===== src/rtl/serial_adder_pkg.sv =====
// Shared definitions for the bit-serial adder: FSM state encodings.
// The encoding 2'd3 is never produced; the FSM treats it as IDLE.
package serial_adder_pkg;

    typedef enum logic [1:0] {
        ST_IDLE = 2'd0,
        ST_RUN  = 2'd1,
        ST_DONE = 2'd2
    } state_t;

endpackage


===== src/rtl/full_adder.sv =====
// Full adder built from two half adders with an OR of their carries.
// Purely combinational, zero latency, no flow control.
module full_adder (
    input  logic A,
    input  logic B,
    input  logic Cin,
    output logic Sum,
    output logic Cout
);

    logic s0, c0, c1;

    half_adder u_ha0 (.a(A),  .b(B),   .s(s0),  .c(c0));
    half_adder u_ha1 (.a(s0), .b(Cin), .s(Sum), .c(c1));

    assign Cout = c0 | c1;

endmodule


===== src/rtl/half_adder.sv =====
// Half adder cell: s = a ^ b, c = a & b.
// Purely combinational, zero latency, no flow control.
module half_adder (
    input  logic a,
    input  logic b,
    output logic s,
    output logic c
);

    assign s = a ^ b;
    assign c = a & b;

endmodule


===== src/rtl/serial_adder.sv =====
// Bit-serial adder: {Cout,Sum} = A + B + Cin, one bit per clock, LSB first.
// Latency WIDTH+1 cycles from accept to done; start is ignored while busy or done.
module serial_adder #(
    parameter int WIDTH = 8
) (
    input  logic             clk,
    input  logic             rst,
    input  logic             start,
    input  logic [WIDTH-1:0] A,
    input  logic [WIDTH-1:0] B,
    input  logic             Cin,
    output logic             busy,
    output logic             done,
    output logic [WIDTH-1:0] Sum,
    output logic             Cout
);

    import serial_adder_pkg::*;

    localparam int CW = $clog2(WIDTH + 1);
    localparam logic [CW-1:0] LAST = CW'(WIDTH - 1);

    state_t           state, state_nxt;
    logic [WIDTH-1:0] a_sh, b_sh, sum_sh, sum_nxt;
    logic             carry;
    logic [CW-1:0]    cnt;
    logic             fa_s, fa_c;

    full_adder u_fa (
        .A   (a_sh[0]),
        .B   (b_sh[0]),
        .Cin (carry),
        .Sum (fa_s),
        .Cout(fa_c)
    );

    // The new sum bit enters at the MSB so the LSB-first result ends up aligned.
    generate
        if (WIDTH == 1) begin : g_w1
            assign sum_nxt = fa_s;
        end else begin : g_wn
            assign sum_nxt = {fa_s, sum_sh[WIDTH-1:1]};
        end
    endgenerate

    always_ff @(posedge clk or posedge rst) begin
        if (rst) begin
            state <= ST_IDLE;
        end else begin
            state <= state_nxt;
        end
    end

    always_comb begin
        state_nxt = ST_IDLE;
        case (state)
            ST_IDLE: state_nxt = start ? ST_RUN : ST_IDLE;
            ST_RUN:  state_nxt = (cnt == LAST) ? ST_DONE : ST_RUN;
            ST_DONE: state_nxt = ST_IDLE;
            default: state_nxt = ST_IDLE;
        endcase
    end

    always_comb begin
        busy = (state == ST_RUN);
        done = (state == ST_DONE);
    end

    always_ff @(posedge clk or posedge rst) begin
        if (rst) begin
            a_sh   <= '0;
            b_sh   <= '0;
            sum_sh <= '0;
            carry  <= 1'b0;
            cnt    <= '0;
            Sum    <= '0;
            Cout   <= 1'b0;
        end else begin
            case (state)
                ST_IDLE: begin
                    if (start) begin
                        a_sh   <= A;
                        b_sh   <= B;
                        carry  <= Cin;
                        cnt    <= '0;
                        sum_sh <= '0;
                    end
                end
                ST_RUN: begin
                    a_sh   <= a_sh >> 1;
                    b_sh   <= b_sh >> 1;
                    sum_sh <= sum_nxt;
                    carry  <= fa_c;
                    cnt    <= cnt + 1'b1;
                    if (cnt == LAST) begin
                        Sum  <= sum_nxt;
                        Cout <= fa_c;
                    end
                end
                default: ;
            endcase
        end
    end

endmodule

===== config.mk =====
export PLATFORM = ihp-sg13g2
export DESIGN_NAME = serial_adder
export DESIGN_NICKNAME = d
export VERILOG_FILES = /design/src/rtl/serial_adder_pkg.sv /design/src/rtl/full_adder.sv /design/src/rtl/half_adder.sv /design/src/rtl/serial_adder.sv
export SDC_FILE = /design/constraint.sdc
export NUM_CORES = 1
export LEC_CHECK = 0
export BUFFER_PORTS_ARGS = -buffer_cell sg13g2_buf_2
export CAP_MARGIN = 20
export CELL_PAD_IN_SITES_DETAIL_PLACEMENT = 1
export CELL_PAD_IN_SITES_GLOBAL_PLACEMENT = 1
export CORE_ASPECT_RATIO = 0.75
export CORE_MARGIN = 25
export CORE_UTILIZATION = 31
export DETAILED_ROUTE_END_ITERATION = 10
export PLACE_DENSITY_LB_ADDON = 0.1
export SYNTH_ARGS = -nofsm -noshare
export SYNTH_HDL_FRONTEND = slang
export SYNTH_SLANG_ARGS = --single-unit

===== constraint.sdc =====
create_clock -name clk -period 1.4 [get_ports clk]
set_clock_uncertainty 0.2 [all_clocks]
set_input_delay 0.07 -clock clk [delete_from_list [all_inputs] [get_ports clk]]
set_output_delay 0.07 -clock clk [all_outputs]
set_load 0.02 [all_outputs]

===== ihp-sg13g2_excerpts/config.mk =====
# Some lines of ihp-sg13g2/config.mk
# A value set with ?= is a default, which the design's own settings replace.
export DONT_USE_CELLS += \
sg13g2_lgcp_1 \
sg13g2_sighold \
sg13g2_slgcp_1 \
sg13g2_dfrbp_2
export CORE_MARGIN ?= 17.5
export PLACE_DENSITY ?= 0.65
export MIN_ROUTING_LAYER    ?= Metal2
export MAX_ROUTING_LAYER    ?= Metal5

===== ihp-sg13g2_excerpts/tech.lef =====
# Some lines of ihp-sg13g2/lef/sg13g2_tech.lef
LAYER Metal1
  TYPE ROUTING ;
  DIRECTION HORIZONTAL ;
  PITCH 0.42 ;
  WIDTH 0.16 ;
END Metal1
LAYER Metal2
  TYPE ROUTING ;
  DIRECTION VERTICAL ;
  PITCH 0.48 ;
  WIDTH 0.20 ;
END Metal2
LAYER Metal3
  TYPE ROUTING ;
  DIRECTION HORIZONTAL ;
  PITCH 0.42 ;
  WIDTH 0.20 ;
END Metal3
LAYER Metal4
  TYPE ROUTING ;
  DIRECTION VERTICAL ;
  PITCH 0.48 ;
  WIDTH 0.20 ;
END Metal4
LAYER Metal5
  TYPE ROUTING ;
  DIRECTION HORIZONTAL ;
  PITCH 0.42 ;
  WIDTH 0.20 ;
END Metal5
# Some lines of ihp-sg13g2/lef/sg13g2_stdcell.lef
SITE CoreSite
  CLASS CORE ;
  SIZE 0.48 BY 3.78 ;
END CoreSite

===== ihp-sg13g2_excerpts/setRC.tcl =====
# Some lines of ihp-sg13g2/setRC.tcl
# kohm/um and pF/um, for estimates until the routed wires are extracted.
set_layer_rc -layer Metal2 -resistance 2.53519E-03 -capacitance 1.69121E-04
set_layer_rc -layer Metal3 -resistance 1.54329E-03 -capacitance 1.82832E-04
set_layer_rc -layer Metal4 -resistance 6.31424E-04 -capacitance 1.66454E-04
set_layer_rc -layer Metal5 -resistance 6.84051E-04 -capacitance 8.57431E-05
set_wire_rc -signal -resistance 2.07259E-03 -capacitance 1.73072E-04
set_wire_rc -clock -resistance 2.48603E-03 -capacitance 1.44812E-04

===== ihp-sg13g2_excerpts/cells.lib =====
/* An excerpt, not the whole library; the values are those that the flow read. Cells: for some kinds
   of gate, the type with the most instances after synthesis of the first run. It also covers part
   of the worst setup path after layout of the first run. Some of that path's arcs have their delay
   table, with only the index points near the path's slews and loads. Of an arc's conditions, only
   those that set its delay on the path are kept. The other tables are samples, cut to their first
   index points. Everything else is left out. */
/* ihp-sg13g2/lib/sg13g2_stdcell_typ_1p20V_25C.lib */
library (sg13g2_stdcell_typ_1p20V_25C) {
  delay_model : table_lookup;
  capacitive_load_unit (1,pf);
  leakage_power_unit : "1pW";
  time_unit : "1ns";
  voltage_unit : "1V";
  input_threshold_pct_fall : 50;
  input_threshold_pct_rise : 50;
  nom_temperature : 25;
  nom_voltage : 1.2;
  output_threshold_pct_fall : 50;
  output_threshold_pct_rise : 50;
  slew_lower_threshold_pct_fall : 20;
  slew_lower_threshold_pct_rise : 20;
  slew_upper_threshold_pct_fall : 80;
  slew_upper_threshold_pct_rise : 80;
  operating_conditions (sg13g2_stdcell_typ_1p20V_25C) {
    process : 1;
    temperature : 25;
    voltage : 1.2;
  }
  power_lut_template (POWER_7x7ds1) {
    variable_1 : input_transition_time;
    variable_2 : total_output_net_capacitance;
  }
  lu_table_template (TIMING_DELAY_7x7ds1) {
    variable_1 : input_net_transition;
    variable_2 : total_output_net_capacitance;
  }
  power_lut_template (passive_POWER_7x1ds1) {
    variable_1 : input_transition_time;
  }
  cell (sg13g2_a22oi_1) {
    area : 10.8486;
    cell_leakage_power : 138.865;
    pin (Y) {
      direction : "output";
      function : "!((A1*A2)+(B1*B2))";
      timing () {
        related_pin : "A2";
        timing_sense : negative_unate;
        timing_type : combinational;
        when : "(A1 * B1)";
        cell_fall (TIMING_DELAY_7x7ds1) {
          index_1 ("0.0186, 0.0966");
          index_2 ("0.001, 0.0234");
          values ( \
            "0.0483823, 0.143352", \
            "0.0785711, 0.180684" \
          );
        }
      }
    }
    pin (A1) {
      direction : "input";
      capacitance : 0.00310361;
    }
    pin (A2) {
      direction : "input";
      capacitance : 0.00309569;
    }
    pin (B1) {
      direction : "input";
      capacitance : 0.00303787;
    }
    pin (B2) {
      direction : "input";
      capacitance : 0.00301539;
    }
  }
  cell (sg13g2_buf_1) {
    area : 7.2576;
    pin (X) {
      direction : "output";
      function : "A";
      timing () {
        related_pin : "A";
        timing_sense : positive_unate;
        timing_type : combinational;
        cell_rise (TIMING_DELAY_7x7ds1) {
          index_1 ("0.0966, 0.174");
          index_2 ("0.001, 0.0234, 0.039");
          values ( \
            "0.0829743, 0.149228, 0.192875", \
            "0.103788, 0.170779, 0.214343" \
          );
        }
      }
    }
    pin (A) {
      direction : "input";
      capacitance : 0.00226339;
    }
  }
  cell (sg13g2_dfrbpq_1) {
    area : 48.9888;
    cell_leakage_power : 510.516;
    pin (Q) {
      direction : "output";
      function : "IQ";
    }
    pin (CLK) {
      direction : "input";
      capacitance : 0.00276968;
      internal_power () {
        rise_power (passive_POWER_7x1ds1) {
          index_1 ("0.0186, 0.0966");
          values ( \
            "0.0110468, 0.0106605" \
          );
        }
      }
    }
    pin (D) {
      direction : "input";
      capacitance : 0.00141962;
    }
    pin (RESET_B) {
      direction : "input";
      capacitance : 0.00508666;
    }
    ff (IQ,IQN) {
      clear : "RESET_B'";
      clocked_on : "CLK";
      next_state : "D";
    }
  }
  cell (sg13g2_inv_1) {
    area : 5.4432;
    cell_leakage_power : 63.0032;
    pin (Y) {
      direction : "output";
      function : "!(A)";
      timing () {
        related_pin : "A";
        timing_sense : negative_unate;
        timing_type : combinational;
        cell_rise (TIMING_DELAY_7x7ds1) {
          index_1 ("0.0186, 0.0966");
          index_2 ("0.001, 0.0234");
          values ( \
            "0.0205647, 0.0848969", \
            "0.0398334, 0.127379" \
          );
        }
      }
    }
    pin (A) {
      direction : "input";
      capacitance : 0.00286745;
    }
  }
  cell (sg13g2_mux2_1) {
    area : 18.144;
    cell_leakage_power : 246.339;
    pin (X) {
      direction : "output";
      function : "(!S*A0)+(S*A1)";
      internal_power () {
        related_pin : "S";
        rise_power (POWER_7x7ds1) {
          index_1 ("0.0186, 0.0966");
          index_2 ("0.001, 0.0234");
          values ( \
            "0.00907677, 0.00945737", \
            "0.00898543, 0.00934673" \
          );
        }
      }
    }
    pin (A0) {
      direction : "input";
      capacitance : 0.00278055;
    }
    pin (A1) {
      direction : "input";
      capacitance : 0.00288461;
    }
    pin (S) {
      direction : "input";
      capacitance : 0.00505031;
    }
  }
  cell (sg13g2_o21ai_1) {
    area : 9.072;
    cell_leakage_power : 126.64;
    pin (Y) {
      direction : "output";
      function : "!((A1+A2)*B1)";
      timing () {
        related_pin : "A2";
        timing_sense : negative_unate;
        timing_type : combinational;
        cell_rise (TIMING_DELAY_7x7ds1) {
          index_1 ("0.0186, 0.0966");
          index_2 ("0.001, 0.0234");
          values ( \
            "0.0584838, 0.216364", \
            "0.0878974, 0.251992" \
          );
        }
      }
    }
    pin (A1) {
      direction : "input";
      capacitance : 0.00337155;
    }
    pin (A2) {
      direction : "input";
      capacitance : 0.0033406;
    }
    pin (B1) {
      direction : "input";
      capacitance : 0.00320963;
    }
  }
}

; ---- Cells and area after synthesis of the first run, for the excerpt's cell types
[synth_cell_usage]
columns = cell, n, area_um2
row1 = dfrbpq_1, 39, 1910.6
row2 = mux2_1, 36, 653.2
row3 = inv_1, 13, 70.8
row4 = a22oi_1, 9, 97.6
row5 = o21ai_1, 7, 63.5
row6 = buf_1, 5, 36.3
row7 = types not in the excerpt (15), 26, 310.3
row8 = all cells, 135, 3142.2

; ---- Cell delays on the worst setup path of the routed design of the first run
; Extracted parasitics: loads include the wires, and delays are computed at the effective capacitance, not at the whole load.
[layout_launch]
path_kind = input -> register
input_arrival_ns = 0.0700
[layout_arcs]
columns = cell, pins, edge_in_out, input_wire_delay_ns, input_slew_ns, fanout, output_load_pF, cell_delay_ns, t_out_ns
row1 = dlygate4sd3_1, A -> X, fall -> fall, 0.0000, 0.0001, 1, 0.0033, 0.3566, 0.4266
row2 = buf_2, A -> X, fall -> fall, 0.0000, 0.0377, 2, 0.0096, 0.0815, 0.5082
row3 = o21ai_1, A2 -> Y, fall -> rise, 0.0001, 0.0279, 2, 0.0080, 0.1116, 0.6199
row4 = buf_1, A -> X, rise -> rise, 0.0001, 0.1142, 3, 0.0108, 0.1168, 0.7367
row5 = a22oi_1, A2 -> Y, rise -> fall, 0.0002, 0.0546, 1, 0.0038, 0.0748, 0.8116
row6 = dlygate4sd3_1, A -> X, fall -> fall, 0.0000, 0.0585, 1, 0.0040, 0.3915, 1.2032
row7 = inv_1, A -> Y, fall -> rise, 0.0000, 0.0397, 1, 0.0026, 0.0310, 1.2342
[layout_capture]
arrival_time_ns = 1.2342
required_ns = 1.3143
slack_ns = 0.0801

==> impl_summary.txt, run 1 <==
----------------------------------------------------
[Yosys]
  Library cells used by synthesis ... 21
  Yosys warning count ... 1
  Mapped Area ... 0.00314 mm²
  Seq/Total Area, Yosys ... 60.8%
  Register bit count reported by yosys ... 39
  Avg Synthesized Cell Area ... 23.3 µm²
  Cell count after synthesis ... 135
  Synthesized Nets ... roughly 160

[Timing]
  Portion of the clock cycle consumed by the worst path in the final layout ... 94.3%
  Least-Margin Pin Slew ... around 0.25 ns
  Setup repair after global routing missed its margin ... false
  Final hold violation count ... 0
  Setup TNS ... 0 ns
  Total setup violations reported at the end of the flow ... 0
  Maximum frequency from static timing analysis ... 758 MHz
  Max Slew Vio Count ... 0
  Max-fanout violation count ... 0
  Slew Limit Headroom ... 90.2%
  Min Clock Period, post-route ... between 1 and 1.5 ns

[Clocking]
  Clock tree from TritonCTS ... built
  H-tree depth ... 3
  Number of sinks handled by clock tree synthesis ... 39
  Insertion delay of the later-clocked pin in the worst-skew pair ... 0.23 ns
  Root buf cell ... buf_4
  Number of CTS-inserted buffers ... 9
  Postcts setup bufs ... 0
  Clock transition at the registers of the reported paths ... 0.04 ns
  Clock buffer depth ... 2

[Critical path]
  Type of origin of the critical path ... input pin
  Category of the critical setup timing path ... in2reg
  Element type at the critical path end ... flip-flop
  Maximum fanout along the worst path ... 3
  Setup slack of the worst register-to-register path ... 0.08 ns
  Worst r2r src ... state[0]
  R2r worst-path depth ... 6
  Endpoint of the worst register-to-register path ... Sum[2]
  Worst Path Arrival ... 1.23 ns
  Data required time of the worst path ... 1.31 ns

[Route]
  Via total after detailed routing ... 1188
  Post-detailed-routing wire length ... 5.86 mm
  First-pass iteration count of the detailed router ... 4
  Routed length per instance ... 28.3 µm
  DRC marker count from the first detailed-route iteration ... 29
  Number of remaining DRC errors ... 0
  Via density per instance ... around 5.7
  Final ANT Viol Nets ... 0

[Pwr]
  Pleak ... 363 nW
  Worst voltage drop across the vdd grid ... between 7 and 8 mV
  Pwr dens ... 1040 mW/mm²
  Pwr Total ... between 0.004 and 0.005 W

[Placement]
  Global placement routability congestion ... 0.466
  Placed wire-length estimate after detailed placement ... ~4.4 mm
  Input/output buffers ... 30

[Floorplan]
  Die outline area ... approximately 0.023 mm²
  # Taps ... 0
  Number of placed I/O pins ... 31
  Effective utilization at floorplan ... 32.7%
  Die Width ... 166 µm
  Die Span Y ... 137 µm
  Core Area ... 0.00962 mm²
  Standard-cell rows ... 22

[Hold path]
  Hold crit path type ... reg2reg
  Number of cells on the worst hold path ... 2
  Min-Delay Endpoint ... Cout
  Hold Crit Start ... Cout

[Flow run]
  Max-capacitance violation count ... 0

[Global route]
  Initial antenna violation count ... 0
  Pin count of the biggest net entering global routing ... 9
  GRT Residual Overflow ... 0
  Global-route wire length before repair ... 9.30 mm
  Overall Global Routing Usage ... 3.67%
  Via count of the first global-routing pass ... 1388

[Cells and area]
  Share of post-route cells with drive strength above 1 ... around 23%
  Filler Cell Count ... ~640
  Nets ... 228
  Count of inserted antenna diode cells ... 0
  Area overhead of the layout relative to synthesis ... 25.8%
  Share of the core filled with cells in the final layout ... 41.1%

[Status]
  Status ... finished, final reports clean

----------------------------------------------------
[cell usage after synthesis]
| cell type | instances | share of area, % |
|---|---|---|
| inv_8 | 1 | 0.58 |
| a22oi_1 | 9 | 3.1 |
| buf_8 | 2 | 1.5 |
| inv_1 | 13 | 2.3 |
| nand3_1 | 2 | 0.58 |
| a21oi_1 | 1 | 0.29 |
| nand2_1 | 1 | 0.23 |
| o21ai_1 | 7 | 2.0 |
| nor2_1 | 2 | 0.46 |
| nand4_1 | 2 | 0.69 |
| nand2b_1 | 1 | 0.29 |
| a21o_1 | 4 | 1.6 |
| nand2b_2 | 1 | 0.46 |
| mux2_1 | 36 | 21 |
| buf_1 | 5 | 1.2 |
| nor2b_1 | 2 | 0.58 |
| a221oi_1 | 1 | 0.46 |
| dfrbpq_1 | 39 | 61 |
| nor2_2 | 1 | 0.35 |
| xnor2_1 | 2 | 0.92 |
| nor3_1 | 3 | 0.87 |
[layout by cell type, fill, tap and decap left out, types with 4 or more instances in the layout]
| master | count |
|---|---|
| buf_4 | 10 |
| inv_1 | 14 |
| buf_1 | 15 |
| a22oi_1 | 9 |
| dlygate4sd3_1 | 20 |
| buf_2 | 33 |
| o21ai_1 | 7 |
| dfrbpq_1 | 39 |
| mux2_1 | 36 |
| a21o_1 | 4 |
[flip-flops by register name (all words and copies together), names as in the netlist]
name / cells
carry: 1
sum_sh: 7
cnt: 4
b_sh: 8
a_sh: 8
Sum: 8
state: 2
Cout: 1
[kinds of logic after synthesis]
| group | count (synthesis) | synth area share [%] |
|---|---|---|
| multiplexers | 36 | 20.8 |
| AO/OA/AOI/OAI | 22 | 7.50 |
| flip-flops | 39 | 60.8 |
| XOR/XNOR | 2 | 0.924 |
| buffers and inverters | 21 | 5.49 |
| AND/OR/NAND/NOR | 15 | 4.50 |
[worst max-delay path, stage by stage]
cell and delay, ns:
dlygate4sd3_1 0.36, buf_2 0.08, o21ai_1 0.11, buf_1 0.12
a22oi_1 0.07, dlygate4sd3_1 0.39, inv_1 0.03
[worst max path at each step]
stage	to	slack [ns]	start
floorplan	Sum[0]	0.17	state[1]
global placement	Sum[1]	0.11	state[1]
detailed placement	Sum[2]	0.1	state[0]
CTS	b_sh[7]	0.06	start
global route	Sum[2]	0.01	state[0]
finish	b_sh[7]	0.08	start
[cell type report]
class | count | area, µm² | area share, %
clock buffers | 9 | 131 | 3.31
clock inverters | 1 | 5.44 | 0.138
inverters | 14 | 88.9 | 2.25
multi-input cells | 75 | 1070 | 27.0
flip-flops and latches | 39 | 1910 | 48.3
repair buffers | 69 | 749 | 19.0
[power breakdown]
part,internal [W],switching [W]
clock,0.000237,0.000244
combinational,0.000706,0.000561
sequential,0.00216,0.000198
total,0.00311,0.00100
[per-stage QoR]
step | setup slack, ns | hold slack, ns | area (µm²) | std cells
after floorplan | 0.173 | -0.0192 | 3140 | 135
after global placement | 0.112 | 0.0481 | 3480 | 177
after detailed placement | 0.0983 | 0.0537 | 3480 | 177
after CTS | 0.0648 | 0.109 | 3940 | 207
after global routing | 0.0135 | 0.131 | 3950 | 207
final | 0.0801 | 0.0993 | 3950 | 207
[timing repair]
action / 4_1_cts / 5_1_grt
hold endpoints to repair: 18 / 0
gates resized for setup: 0 / 1
setup endpoints to repair: 0 / 1
hold buffers: 20 / 0
[routing by layer]
layer | global-route usage, % | vias up | wire, µm
Metal4 | 0 | 0 | 43
Metal2 | 8.50 | 529 | 3090
Metal5 | 0 | - | 0
Metal1 | - | 650 | -
Metal3 | 6.38 | 9 | 2720
(Power assumes the default switching activity.)
==> run 2: changes to the inputs <==
- ABC_CLOCK_PERIOD_IN_PS: not set -> 1400
- CORE_MARGIN: 25 -> 20
==> impl_summary.txt, run 2 (synthesized netlist as in run 1, its figures left out) <==
----------------------------------------------------
[Timing]
  Setup TNS ... 0 ns
  Portion of the clock cycle consumed by the worst path in the final layout ... 93.2%
  Worst Hold Margin ... 0.106 ns
  Setup repair after global routing missed its margin ... false
  Final hold violation count ... 0
  Worst setup slack after layout ... 0.0956 ns
  Total setup violations reported at the end of the flow ... 0
  Slew Limit Headroom ... roughly 91%
  Min Clock Period, post-route ... roughly 1.3 ns
  Max-fanout violation count ... 0
  Maximum frequency from static timing analysis ... about 770 MHz
  Max Slew Vio Count ... 0
  Least-Margin Pin Slew ... around 0.23 ns

[Clocking]
  Clock transition at the registers of the reported paths ... about 0.04 ns
  Clock buffer depth ... 2
  Root buf cell ... buf_4
  Number of sinks handled by clock tree synthesis ... 39
  Number of CTS-inserted buffers ... 9
  Insertion delay of the later-clocked pin in the worst-skew pair ... 0.23 ns
  Clock tree from TritonCTS ... built
  H-tree depth ... 3

[Critical path]
  Setup slack of the worst register-to-register path ... 0.1 ns
  Maximum fanout along the worst path ... 7
  Type of origin of the critical path ... flip-flop
  Standard cell with the maximum stage delay on the critical path ... dfrbpq_1
  Cell breakdown of the critical path ... nand2b_2 > inv_8 > nand4_1 > nor2_2 > buf_2 > mux2_1
  Critical path's largest stage delay ... approximately 0.24 ns
  Element type at the critical path end ... flip-flop
  Worst Path Arrival ... 1.21 ns
  Data required time of the worst path ... 1.31 ns
  Category of the critical setup timing path ... reg2reg

[Pwr]
  Pwr Total ... 0.00412 W
  Pwr dens ... 1040 mW/mm²
  Worst voltage drop across the vdd grid ... 6.00 mV
  Pleak ... roughly 360 nW

[Global route]
  Global-route wire length before repair ... 8.70 mm
  Pin count of the biggest net entering global routing ... 9
  Via count of the first global-routing pass ... ~1300
  Initial antenna violation count ... 0
  Overall Global Routing Usage ... 4.15%
  GRT Residual Overflow ... 0

[Cells and area]
  Nets ... 230
  Registers with the most flip-flops ... Sum (8), a_sh (8), b_sh (8)
  Share of post-route cells with drive strength above 1 ... 23.0%
  Area of combinational cells with multiple inputs ... 0.00106 mm²
  Count of inserted antenna diode cells ... 0
  Filler Cell Count ... 635
  Number of non-filler instances in the completed layout ... ~210
  Most common library cell in the layout ignoring fill and taps ... dfrbpq_1
  Area overhead of the layout relative to synthesis ... 25.6%
  Sequential standard cell area ... ~0.0019 mm²
  Top library cells by usage in the layout, fill and taps aside ... dfrbpq_1, mux2_1, buf_2, dlygate4sd3_1, buf_1

[Placement]
  Input/output buffers ... 30
  Global placement routability congestion ... between 0.4 and 0.5
  Placed instance count ... 175
  Post-Place Worst Slack ... 0.0353 ns
  Placed wire-length estimate after detailed placement ... 4.24 mm

[Floorplan]
  Die Width ... 156 µm
  Die outline area ... 0.0199 mm²
  Number of placed I/O pins ... 31
  Effective utilization at floorplan ... roughly a third
  # Taps ... 0
  Standard-cell rows ... 22
  Core Area ... about 0.0096 mm²
  Die Span Y ... 127 µm

[Route]
  Via density per instance ... 5.70
  Routed length per instance ... 26.9 µm
  First-pass iteration count of the detailed router ... 4
  Final ANT Viol Nets ... 0
  Post-detailed-routing wire length ... 5.62 mm
  DRC marker count from the first detailed-route iteration ... 22
  Via total after detailed routing ... between 1000 and 1500
  Number of remaining DRC errors ... 0

[Status]
  Status ... finished, final reports clean

[Hold path]
  Hold crit path type ... reg2reg

[Flow run]
  Max-capacitance violation count ... 0

----------------------------------------------------
-- run 2: what timing repair did --
action | CTS | global route
hold buffers | 19 | 0
hold endpoints to repair | 19 | 0
setup buffers | 0 | 5
setup endpoints to repair | 0 | 9
gates resized for setup | 0 | 2
-- run 2: worst paths after layout --
path                          start       to  cells past startpoint
max                        state[0]   Sum[7]                      6
min                            Cout     Cout                      2
max reg2reg                state[0]   Sum[7]                      6
min reg2reg                    Cout     Cout                      2
max in group asynchronous       rst  a_sh[0]                      4
min in group asynchronous       rst  a_sh[7]                      3
-- run 2: routing by layer --
metal	vias up	track usage (%)	wire (µm)
Metal1	656	-	-
Metal2	535	9.66	2950
Metal3	0	7.22	2670
Metal4	0	0	0
Metal5	-	0	0
-- run 2: worst max-delay path: cells and delay by family (launching register included) --
kind,cells,cell delay (ns)
and+or+nand+nor,3,0.41
buffers and inverters,2,0.18
muxes,1,0.17
DFF,1,0.24
-- run 2: layout make-up --
class | instances | area share (%)
inverters | 14 | 2.25
repair buffers | 71 | 19.1
multi-input cells | 75 | 26.8
clock buffers | 9 | 3.31
flip-flops and latches | 39 | 48.4
clock inverters | 1 | 0.138
-- run 2: report_power, final --
part / internal (W) / switching, W / total (W)
clock: 0.000237 / 0.000243 / 0.000480
sequential: 0.00216 / 0.000208 / 0.00237
combinational: 0.000714 / 0.000553 / 0.00127
total: 0.00311 / 0.00100 / 0.00412
-- run 2: through the flow --
stage / utilization (%) / instance area, µm²
5_1_grt: 41.0 / 3950
4_1_cts: 40.6 / 3910
6_report: 41.0 / 3950
3_3_place_gp: 36.0 / 3460
3_5_place_dp: 36.0 / 3460
2_1_floorplan: - / 3140
==> run 3: changes to the inputs <==
- ABC_AREA: not set -> 1
- CTS_CLUSTER_DIAMETER: not set -> 60
==> impl_summary.txt, run 3 <==
----------------------------------------------------
[Cells and area]
  Area overhead of the layout relative to synthesis ... 24.3%
  Registers with the most flip-flops ... Sum (8), a_sh (8), b_sh (8)
  Number of non-filler instances in the completed layout ... 272
  Area of combinational cells with multiple inputs ... 0.00107 mm²
  Share of post-route cells with drive strength above 1 ... a little under a fifth
  Filler Cell Count ... 680
  Share of the core filled with cells in the final layout ... between 40% and 50%
  Nets ... around 290
  Sequential standard cell area ... 0.00191 mm²
  Total non-filler cell area in the finished layout ... 0.00397 mm²
  Count of inserted antenna diode cells ... 0
  Top library cells by usage in the layout, fill and taps aside ... nand2_1, dfrbpq_1, buf_2, a21oi_1, buf_1
  Most common library cell in the layout ignoring fill and taps ... nand2_1

[Placement]
  Post-Place Worst Slack ... 0.188 ns
  Placed wire-length estimate after detailed placement ... 5.12 mm
  Global placement routability congestion ... between 0.4 and 0.5
  Input/output buffers ... 30
  Placed instance count ... 244
  Placement-stage cell area ... between 0.003 and 0.004 mm²

[Floorplan]
  Die Width ... 157 µm
  Number of placed I/O pins ... 31
  Die outline area ... approximately 0.020 mm²
  Effective utilization at floorplan ... 32.9%
  # Taps ... 0
  Core Area ... 0.00970 mm²
  Standard-cell rows ... 22
  Die Span Y ... 128 µm

[Critical path]
  Cell breakdown of the critical path ... o21ai_1 > buf_2 > buf_1 > a21oi_1 > a21oi_1
  Source of the critical timing path ... state[0]
  Category of the critical setup timing path ... reg2reg
  Data required time of the worst path ... 1.30 ns
  Most frequent cell on the critical path ... a21oi_1
  Capture point of the worst path ... a_sh[4]
  R2r worst-path depth ... 5
  Standard cell with the maximum stage delay on the critical path ... dfrbpq_1
  Worst r2r src ... state[0]
  Maximum fanout along the worst path ... 8
  Worst Path Arrival ... 1.12 ns
  Type of origin of the critical path ... flip-flop
  Critical path's largest stage delay ... roughly 0.21 ns
  Setup slack of the worst register-to-register path ... ~0.17 ns
  Element type at the critical path end ... flip-flop
  Endpoint of the worst register-to-register path ... a_sh[4]

[Timing]
  Max-fanout violation count ... 0
  Slew Limit Headroom ... 90.4%
  Portion of the clock cycle consumed by the worst path in the final layout ... 87.7%
  Maximum frequency from static timing analysis ... 814 MHz
  Setup TNS ... 0 ns
  Min Clock Period, post-route ... 1.23 ns
  Worst setup slack after layout ... between 0.15 and 0.2 ns
  Max Slew Vio Count ... 0
  Final hold violation count ... 0
  Setup repair after global routing missed its margin ... false
  Least-Margin Pin Slew ... around 0.24 ns
  Total setup violations reported at the end of the flow ... 0

[Global route]
  Initial antenna violation count ... 0
  GRT Residual Overflow ... 0
  Global-route wire length before repair ... ~11 mm
  Overall Global Routing Usage ... under 10%
  Via count of the first global-routing pass ... 1669
  Pin count of the biggest net entering global routing ... 9

[Pwr]
  Pleak ... 356 nW
  Pwr dens ... 1020 mW/mm²
  Worst voltage drop across the vdd grid ... 24.6 mV

[Yosys]
  Cell count after synthesis ... 199
  Most frequent cells after synthesis ... nand2_1, dfrbpq_1, a21oi_1
  Synth Flop Type ... dfrbpq_1
  Simple-gate portion of the synthesized area ... 21.0%
  Top cells by area in the synthesized netlist ... dfrbpq_1, nand2_1, a21oi_1, nor2_1, o21ai_1
  Register bit count reported by yosys ... 39
  Mapped Area ... 0.00319 mm²
  Cell taking the most area after synthesis ... dfrbpq_1
  Dominant combinational cell family by area after synthesis ... simple AND/OR/NAND/NOR gates
  Library cells used by synthesis ... 16
  Seq/Total Area, Yosys ... 59.8%
  Share of the synthesized area in compound gates (AO/OA/AOI/OAI) ... about an eighth
  Mux contribution to synthesized area ... 0%
  Yosys warning count ... 1
  Top-area cell type share of the netlist area ... 59.8%
  Most frequently used cell type in the post-synthesis netlist ... nand2_1
  Synthesized Nets ... 219
  Avg Synthesized Cell Area ... 16.0 µm²
  Xor and xnor area share after synthesis ... 0%

[Clocking]
  Clock transition at the registers of the reported paths ... 0.04 ns
  Postcts setup bufs ... 0
  Root buf cell ... buf_4
  Clock tree from TritonCTS ... built
  Clock buffer depth ... 2
  H-tree depth ... 3
  Number of sinks handled by clock tree synthesis ... 39
  Insertion delay of the later-clocked pin in the worst-skew pair ... 0.23 ns
  CTS resizes ... 0
  Number of CTS-inserted buffers ... 9
  Cts hold-fix bufs ... 18

[Route]
  Routed length per instance ... roughly 24 µm
  DRC marker count from the first detailed-route iteration ... 53
  Final ANT Viol Nets ... 0
  Post-detailed-routing wire length ... 6.65 mm
  First-pass iteration count of the detailed router ... 4
  Via density per instance ... 5.49
  Number of remaining DRC errors ... 0
  Via total after detailed routing ... between 1000 and 1500

[Flow run]
  Max-capacitance violation count ... 0

[Hold path]
  Hold crit path type ... in2reg
  Number of cells on the worst hold path ... 4

[Status]
  Status ... finished, final reports clean

----------------------------------------------------
[run 3: changes by cell type after synthesis, moves of 5 or more]
cell / change
mux2_1: -36
buf_2: +6
a21oi_1: +31
nor2_1: +15
nand2_1: +63
o21ai_1: +5
a22oi_1: -9
[run 3: layout make-up]
class | count | share of cell area [%]
Timing Repair Buffer | 73 | 19.0
Inverter | 17 | 2.51
Sequential cell | 39 | 48.1
Multi-Input combinational cell | 133 | 26.9
Clock buffer | 9 | 3.29
Clock inverter | 1 | 0.137
[run 3: worst min path at each step]
stage                from  endpoint  slack, ns
floorplan            A[7]   a_sh[7]      -0.03
detailed placement   A[7]   a_sh[7]       0.05
global placement     A[7]   a_sh[7]       0.05
global route        start  state[0]       0.03
finish              start  state[0]       0.03
CTS                 start  state[0]       0.03
[run 3: kinds of logic after synthesis]
group,after synthesis
buf+inv,27
simple gates,89
flops,39
compound gates,44
[run 3: critical path: cells and delay by family, from the launching register on]
family	cells	cell delay, ns
AO/OA/AOI/OAI	3	0.32
buffers and inverters	2	0.36
flip-flops	1	0.21
[run 3: stage by stage]
stage / hold slack [ns] / total power [W]
floorplan: -0.0269 / 0.00316
global placement: 0.0451 / 0.00349
detailed placement: 0.0477 / 0.00355
CTS: 0.0299 / 0.00409
global route: 0.0318 / 0.00430
finish: 0.0339 / 0.00403
[run 3: metal layers]
metal	up-vias	global-route usage, %	wire [µm]	share of wire, %
Metal1	816	-	-	-
Metal2	677	12.2	3630	55
Metal3	0	7.73	3020	45
Metal4	0	0	0	0
Metal5	-	0	0	0
[run 3: report_power, final]
| part | switching [W] | internal (W) |
|---|---|---|
| Clock | 0.000259 | 0.000238 |
| Sequential | 0.000184 | 0.00222 |
| Combinational | 0.000688 | 0.000448 |
